File: src/rtl/adc_cfg_pkg.sv
// Shared types and constants for the ADC serial-configuration engine.
package adc_cfg_pkg;

    localparam int unsigned WORD_W     = 24;
    localparam int unsigned BIT_W      = 5;
    localparam int unsigned N_INIT_TBL = 4;
    localparam int unsigned TBL_IW     = $clog2(N_INIT_TBL);

    typedef logic [WORD_W-1:0] word_t;

    // {addr[7:0], data[15:0]}; entry 0 is the soft reset
    localparam word_t INIT_TABLE [N_INIT_TBL] = '{
        24'h000001,
        24'h140001,
        24'h0D0000,
        24'hFF0001
    };

    typedef enum logic [2:0] {
        ST_IDLE,
        ST_SETUP,
        ST_SHIFT,
        ST_HOLD,
        ST_GAP
    } sh_state_e;

    typedef enum logic [1:0] {
        CT_IDLE,
        CT_START,
        CT_RUN
    } ctl_state_e;

    // Bitwise 2-of-3 vote for the triplicated state and counters
    function automatic logic [7:0] maj3(input logic [7:0] a, input logic [7:0] b,
                                        input logic [7:0] c);
        return (a & b) | (a & c) | (b & c);
    endfunction

endpackage

File: src/rtl/adc_spi_shifter.sv
// Serialises one 24-bit word MSB first with setup, hold and inter-word gap;
// a start in the last gap cycle chains the next word without idle time.
module adc_spi_shifter
    import adc_cfg_pkg::*;
#(
    parameter int unsigned N_ADC    = 12,
    parameter int unsigned SCLK_DIV = 4
) (
    input  logic             clk_i,
    input  logic             rst_i,
    input  logic             start_i,
    input  word_t            word_i,
    input  logic [N_ADC-1:0] cs_b_i,
    output logic             done_c_o,
    output logic             sclk_o,
    output logic             sdata_o,
    output logic [N_ADC-1:0] cs_b_o
);

    localparam int unsigned      DIV_W     = $clog2(2 * SCLK_DIV);
    localparam logic [DIV_W-1:0] HALF_LAST = DIV_W'(SCLK_DIV - 1);
    localparam logic [DIV_W-1:0] HIGH_FROM = DIV_W'(SCLK_DIV);
    localparam logic [DIV_W-1:0] FULL_LAST = DIV_W'(2 * SCLK_DIV - 1);
    localparam logic [BIT_W-1:0] BIT_LAST  = BIT_W'(WORD_W - 1);

    sh_state_e        st_q  [3];
    logic [DIV_W-1:0] div_q [3];
    logic [BIT_W-1:0] bit_q [3];
    sh_state_e        st_v, st_d;
    logic [DIV_W-1:0] div_v, div_d;
    logic [BIT_W-1:0] bit_v, bit_d;
    word_t            shreg_q, shreg_d;
    logic [N_ADC-1:0] cs_pat_q, cs_pat_d;
    logic             sclk_q, sclk_d, sdata_q, sdata_d;
    logic [N_ADC-1:0] cs_b_q, cs_b_d;
    logic             active;

    assign st_v  = sh_state_e'(3'(maj3(8'(st_q[0]), 8'(st_q[1]), 8'(st_q[2]))));
    assign div_v = DIV_W'(maj3(8'(div_q[0]), 8'(div_q[1]), 8'(div_q[2])));
    assign bit_v = BIT_W'(maj3(8'(bit_q[0]), 8'(bit_q[1]), 8'(bit_q[2])));

    always_ff @(posedge clk_i) begin
        if (rst_i) begin
            for (int i = 0; i < 3; i++) begin
                st_q[i]  <= ST_IDLE;
                div_q[i] <= '0;
                bit_q[i] <= '0;
            end
            shreg_q  <= '0;
            cs_pat_q <= '1;
            sclk_q   <= 1'b0;
            sdata_q  <= 1'b0;
            cs_b_q   <= '1;
        end else begin
            for (int i = 0; i < 3; i++) begin
                st_q[i]  <= st_d;
                div_q[i] <= div_d;
                bit_q[i] <= bit_d;
            end
            shreg_q  <= shreg_d;
            cs_pat_q <= cs_pat_d;
            sclk_q   <= sclk_d;
            sdata_q  <= sdata_d;
            cs_b_q   <= cs_b_d;
        end
    end

    always_comb begin
        st_d     = st_v;
        div_d    = div_v + DIV_W'(1);
        bit_d    = bit_v;
        shreg_d  = shreg_q;
        cs_pat_d = cs_pat_q;
        done_c_o = 1'b0;
        case (st_v)
            ST_IDLE: begin
                div_d = '0;
                bit_d = '0;
                if (start_i) begin
                    st_d     = ST_SETUP;
                    shreg_d  = word_i;
                    cs_pat_d = cs_b_i;
                end
            end
            ST_SETUP: begin
                if (div_v == HALF_LAST) begin
                    st_d  = ST_SHIFT;
                    div_d = '0;
                end
            end
            ST_SHIFT: begin
                if (div_v == FULL_LAST) begin
                    div_d = '0;
                    if (bit_v == BIT_LAST) begin
                        st_d  = ST_HOLD;
                        bit_d = '0;
                    end else begin
                        bit_d   = bit_v + BIT_W'(1);
                        shreg_d = {shreg_q[WORD_W-2:0], 1'b0};
                    end
                end
            end
            ST_HOLD: begin
                if (div_v == HALF_LAST) begin
                    st_d  = ST_GAP;
                    div_d = '0;
                end
            end
            ST_GAP: begin
                if (div_v == FULL_LAST) begin
                    done_c_o = 1'b1;
                    div_d    = '0;
                    bit_d    = '0;
                    if (start_i) begin
                        st_d     = ST_SETUP;
                        shreg_d  = word_i;
                        cs_pat_d = cs_b_i;
                    end else begin
                        st_d = ST_IDLE;
                    end
                end
            end
            default: begin
                st_d  = ST_IDLE;
                div_d = '0;
                bit_d = '0;
            end
        endcase
        // Pins are registered copies of the next-state view
        active  = (st_d == ST_SETUP) || (st_d == ST_SHIFT) || (st_d == ST_HOLD);
        cs_b_d  = active ? cs_pat_d : '1;
        sdata_d = active ? shreg_d[WORD_W-1] : 1'b0;
        sclk_d  = (st_d == ST_SHIFT) && (div_d >= HIGH_FROM);
    end

    assign sclk_o  = sclk_q;
    assign sdata_o = sdata_q;
    assign cs_b_o  = cs_b_q;

endmodule

File: src/rtl/adc_cfg_sequencer.sv
// DCFEB ADC configuration engine: broadcasts the init table on an armed ADC_INIT
// and otherwise services single user register writes on the shared serial bus.
module adc_cfg_sequencer
    import adc_cfg_pkg::*;
#(
    parameter int unsigned N_ADC    = 12,
    parameter int unsigned SCLK_DIV = 4,
    parameter int unsigned N_INIT   = N_INIT_TBL
) (
    input  logic             CLK,
    input  logic             RST,
    input  logic             ADC_INIT,
    output logic             INIT_DONE,
    input  logic             USR_REQ,
    input  logic [7:0]       USR_ADDR,
    input  logic [15:0]      USR_DATA,
    input  logic [N_ADC-1:0] USR_CS_MASK,
    output logic             USR_ACK,
    output logic             BUSY,
    output logic             ADC_SCLK,
    output logic             ADC_SDATA,
    output logic [N_ADC-1:0] ADC_CS_B
);

    localparam int unsigned IDX_W = $clog2(N_INIT + 1);

    ctl_state_e       ct_q  [3];
    logic [IDX_W-1:0] idx_q [3];
    ctl_state_e       ct_v, ct_d;
    logic [IDX_W-1:0] idx_v, idx_d;
    logic             armed_q, armed_d, init_q, init_d;
    word_t            word_q, word_d, word_c;
    logic [N_ADC-1:0] mask_q, mask_d, cs_c;
    logic             done_q, done_d, ack_q, ack_d, busy_q, busy_d;
    logic             start_c, sh_done_c;

    assign ct_v  = ctl_state_e'(2'(maj3(8'(ct_q[0]), 8'(ct_q[1]), 8'(ct_q[2]))));
    assign idx_v = IDX_W'(maj3(8'(idx_q[0]), 8'(idx_q[1]), 8'(idx_q[2])));

    always_ff @(posedge CLK) begin
        if (RST) begin
            for (int i = 0; i < 3; i++) begin
                ct_q[i]  <= CT_IDLE;
                idx_q[i] <= '0;
            end
            armed_q <= 1'b1;
            init_q  <= 1'b0;
            word_q  <= '0;
            mask_q  <= '0;
            done_q  <= 1'b0;
            ack_q   <= 1'b0;
            busy_q  <= 1'b0;
        end else begin
            for (int i = 0; i < 3; i++) begin
                ct_q[i]  <= ct_d;
                idx_q[i] <= idx_d;
            end
            armed_q <= armed_d;
            init_q  <= init_d;
            word_q  <= word_d;
            mask_q  <= mask_d;
            done_q  <= done_d;
            ack_q   <= ack_d;
            busy_q  <= busy_d;
        end
    end

    always_comb begin
        ct_d    = ct_v;
        idx_d   = idx_v;
        armed_d = armed_q | ~ADC_INIT;
        init_d  = init_q;
        word_d  = word_q;
        mask_d  = mask_q;
        done_d  = 1'b0;
        ack_d   = 1'b0;
        start_c = 1'b0;
        case (ct_v)
            CT_IDLE: begin
                // Init beats a simultaneous user request
                if (armed_q && ADC_INIT) begin
                    ct_d    = CT_START;
                    init_d  = 1'b1;
                    idx_d   = '0;
                    armed_d = 1'b0;
                end else if (USR_REQ) begin
                    ct_d   = CT_START;
                    init_d = 1'b0;
                    word_d = {USR_ADDR, USR_DATA};
                    mask_d = USR_CS_MASK;
                end
            end
            CT_START: begin
                if (!init_q && (mask_q == '0)) begin
                    ack_d = 1'b1;
                    ct_d  = CT_IDLE;
                end else begin
                    start_c = 1'b1;
                    ct_d    = CT_RUN;
                    if (init_q) idx_d = idx_v + IDX_W'(1);
                end
            end
            CT_RUN: begin
                if (sh_done_c) begin
                    if (init_q && (idx_v < IDX_W'(N_INIT))) begin
                        start_c = 1'b1;
                        idx_d   = idx_v + IDX_W'(1);
                    end else begin
                        ct_d   = CT_IDLE;
                        done_d = init_q;
                        ack_d  = ~init_q;
                    end
                end
            end
            default: ct_d = CT_IDLE;
        endcase
        busy_d = (ct_d == CT_RUN);
    end

    assign word_c = init_q ? INIT_TABLE[TBL_IW'(idx_v)] : word_q;
    assign cs_c   = init_q ? '0 : ~mask_q;

    adc_spi_shifter #(
        .N_ADC   (N_ADC),
        .SCLK_DIV(SCLK_DIV)
    ) u_shifter (
        .clk_i   (CLK),
        .rst_i   (RST),
        .start_i (start_c),
        .word_i  (word_c),
        .cs_b_i  (cs_c),
        .done_c_o(sh_done_c),
        .sclk_o  (ADC_SCLK),
        .sdata_o (ADC_SDATA),
        .cs_b_o  (ADC_CS_B)
    );

    assign INIT_DONE = done_q;
    assign USR_ACK   = ack_q;
    assign BUSY      = busy_q;

endmodule

File: config.mk
export PLATFORM = ihp-sg13g2
export DESIGN_NAME = adc_cfg_sequencer
export DESIGN_NICKNAME = d
export VERILOG_FILES = /design/src/rtl/adc_cfg_pkg.sv /design/src/rtl/adc_spi_shifter.sv /design/src/rtl/adc_cfg_sequencer.sv
export SDC_FILE = /design/constraint.sdc
export NUM_CORES = 1
export LEC_CHECK = 0
export ABC_CLOCK_PERIOD_IN_PS = 1800
export BUFFER_PORTS_ARGS = -buffer_cell sg13g2_buf_2
export CAP_MARGIN = 5
export CELL_PAD_IN_SITES_DETAIL_PLACEMENT = 0
export CELL_PAD_IN_SITES_GLOBAL_PLACEMENT = 1
export CORE_UTILIZATION = 47
export DETAILED_ROUTE_END_ITERATION = 12
export PLACE_DENSITY = 0.87
export SYNTH_ARGS = -nofsm -noshare
export SYNTH_HDL_FRONTEND = slang
export SYNTH_SLANG_ARGS = --single-unit
File: constraint.sdc
create_clock -name CLK -period 1.8 [get_ports CLK]
set_input_delay 0.36 -clock CLK [delete_from_list [all_inputs] [get_ports CLK]]
set_output_delay 0.36 -clock CLK [all_outputs]
set_load 0.01 [all_outputs]
==> impl_metrics.csv <==
group,metric,value,unit
routing,drc_errors,0,
synth,yosys_warnings,6,
pwr,p_seq_frac,0.575,
placement,dp_hpwl,12300,µm
routing,drt-wirelength-per-cell,20.9,µm
timing,fin_setup_tns,0,ns
timing,rsz0062_at_grt,"true",
hold_path,hold_class,"in -> reg",
routing,wl,15700,µm
timing,finalSetupViolations,0,
pwr,p_leak,578,nW
synth,netlist_top_cells_count,"nand2_1, dfrbpq_1, a21oi_1",
pwr,vdd_drop_max,7.20,mV
pwr,combPwrFrac,0.075,
floorplan,start_util,0.476,
routing,drtIter0Drc,153,
setup_path,worst-endpoint-arrival,1.78,ns
routing,detailroute.via_count,4061,
synth,syn_avg_cell_area,16.7,µm²
floorplan,coreArea,0.0197,mm²
timing,worstMarginPinSlew,0.429,ns
cts,clk_pin_slew_worst_paths,0.03,ns
synth,synthTopCellsByArea,"dfrbpq_1, nand2_1, a21oi_1",
cts,htree_levels,4,
placement,port_buffers,56,
timing,clock_skew,0.0126,ns
finish,layout-drive-gt1-share,0.121,
floorplan,fp.dieW,176,µm
cts,postCtsSetupBuffers,0,
cts,cts_buffers,17,
setup_path,critPathLaunchType,"flip-flop",
pwr,p_sw,964,µW
floorplan,ios,57,
global_routing,grt_pass1_vias,4280,
floorplan,rows,37,
cts,clockRootBuffer,"buf_8",
synth,synth_xor_area_frac,0.00309,
timing,relSlewSlack,0.829,
global_routing,grt_pass1_wl,25800,µm
cts,clockBufferDepth,2,
synth,syn-cell-area,0.00939,mm²
routing,viasPerCell,5.40,
routing,drtAntennaViolNets,0,
timing,max_freq,0.624,GHz
pwr,p_clk_frac,0.350,
pwr,powerDensity,505,mW/mm²
floorplan,die-area,0.0311,mm²
global_routing,antenna_found_initial,0,
global_routing,grt_use_total,0.0709,
synth,synth_top_area_frac,0.553,
setup_path,cp.required,1.98,ns
timing,drv_fanout,1,
cts,cts_tree,"built",
pwr,p_int,4.76,mW
synth,synth-simple-area-share,0.233,
run_status,status,"complete, but fails checks",
global_routing,grt_max_degree,17,
synth,synth_comb_area_leader,"simple AND/OR/NAND/NOR gates",
timing,hold_violations,0,
setup_path,crit_type,"reg -> reg",
pwr,power_switching_share,0.168,
finish,fin_nets,788,
floorplan,die_h,176,µm
timing,period_needed,1.60,ns
routing,drt_pre_antenna_iters,4,
synth,yosys_register_bits,106,
run_status,failed_checks,"max-fanout violations",
finish,diodes,0,
synth,synth_flop_cell,"dfrbpq_1",
finish,synthToLayoutAreaGrowth,20.8,%
timing,fin_crit_sh,0.891,
synth,syn_inst,562,
synth,synth.distinct_cells,33,
synth,ys_seq_area_frac,0.553,
global_routing,grt-ovfl-total,0,
synth,synth_most_common_cell,"nand2_1",
synth,synthMuxAreaShare,0.0290,
floorplan,well_tap_count,0,
cts,clk_latency,0.30,ns
run,maxCapViolations,0,
synth,post-synth-top-area-cell,"dfrbpq_1",
setup_path,crit_fanout,8,
cts,cts_num_sinks,106,
timing,slew_violations,0,
placement,routabilityCongestion,0.487,
timing,timing.hold.ws,0.238,ns
pwr,total_power,5.73,mW
synth,synth_compound_area_frac,0.122,
setup_path,end_kind,"flip-flop",
[kinds of logic (layout without fill, tap and decap cells)]
kind of cell              Yosys count  count (layout)
buffers and inverters              58             143
other                               1             106
xor gates and xnor gates            2               2
muxes                              15              15
and+or+nand+nor                   263             263
DFF                               106             106
AOI/OAI and AO/OA                 117             117
[critical path, cell delays in order (launching register included)]
cell      delay, ns
dfrbpq_1       0.23
and3_2         0.22
nand4_1        0.20
nor2_2         0.16
nand2b_2       0.17
buf_2          0.18
mux2_1         0.21
or2_1          0.12
[worst paths after layout]
check                              startpoint                                to  slack (ns)  cells after the start
max reg2reg  u_shifter.div_q[0][6]$_SDFF_PP0_  u_shifter.cs_pat_q[3]$_SDFF_PP1_        0.20                      7
min                            USR_CS_MASK[8]            mask_q[8]$_SDFFE_PP0P_        0.24                      3
max          u_shifter.div_q[0][6]$_SDFF_PP0_  u_shifter.cs_pat_q[3]$_SDFF_PP1_        0.20                      7
min reg2reg           word_q[10]$_SDFFE_PP0P_           word_q[10]$_SDFFE_PP0P_        0.30                      2
[through the flow]
stage | cell area (µm²) | setup WS [ns] | util | std cells
floorplan | 10200 | 0.338 | - | 667
global placement | 10500 | 0.236 | 0.534 | 728
detailed placement | 10600 | 0.183 | 0.535 | 729
CTS | 11300 | 0.148 | 0.574 | 752
global route | 11300 | 0.00889 | 0.575 | 752
finish | 11300 | 0.197 | 0.575 | 752
[power by group through the flow]
stage / Combinational (mW) / Clock, mW / Sequential, mW
final: 0.432 / 2.00 / 3.29
after global routing: 0.492 / 2.14 / 3.30
after CTS: 0.432 / 2.05 / 3.29
after detailed placement: 0.429 / 0 / 3.32
after global placement: 0.420 / 0 / 3.32
after floorplan: 0.342 / 0 / 3.30
[layout make-up]
type                    count  area, µm²
clock buffers              17        749
clock inverters             6       32.7
fillers                  1084       8390
inverters                  12       68.9
multi-input cells         397       3640
flip-flops and latches    106       5190
tie cells                 106        769
repair buffers            108        893
[cells in the final DEF, fill, tap and decap left out, types with 11 or more instances in the layout]
cell type  count
mux2_1        15
or2_1         22
nor2_1        34
nand3_1       11
buf_2         60
nor2b_1       21
buf_16        16
dfrbpq_1     106
o21ai_1       27
nand2_1      125
inv_1         16
tiehi        106
a22oi_1       26
a21oi_1       55
buf_1         48
[registers in the layout, indices dropped and copies added (netlist names)]
name,flops
idx_q,3
INIT_DONE,1
init_q,1
u_shifter.div_q,3
u_shifter.shreg_q,24
mask_q,12
ct_q,2
u_shifter.sdata_o,1
u_shifter.sclk_o,1
USR_ACK,1
u_shifter.bit_q,5
u_shifter.cs_pat_q,12
u_shifter.cs_b_o,12
u_shifter.st_q,3
armed_q,1
word_q,24
[repair_timing]
action | in CTS | in global routing
endpoints found under the setup margin | 0 | 4
gates resized for setup | 0 | 2
endpoints found under the hold margin | 0 | 0
hold buffers | 0 | 0
[routing by layer]
metal   GRT usage  routed length [µm]  part of all wire  up-vias
Metal5          0                   0                 0        -
Metal4   0.000727                 422             0.027        0
Metal2      0.181                8600              0.55     1749
Metal1          -                   -                 -     2236
Metal3      0.110                6660              0.42       76
No activity file was read; power rests on OpenSTA's default activity.
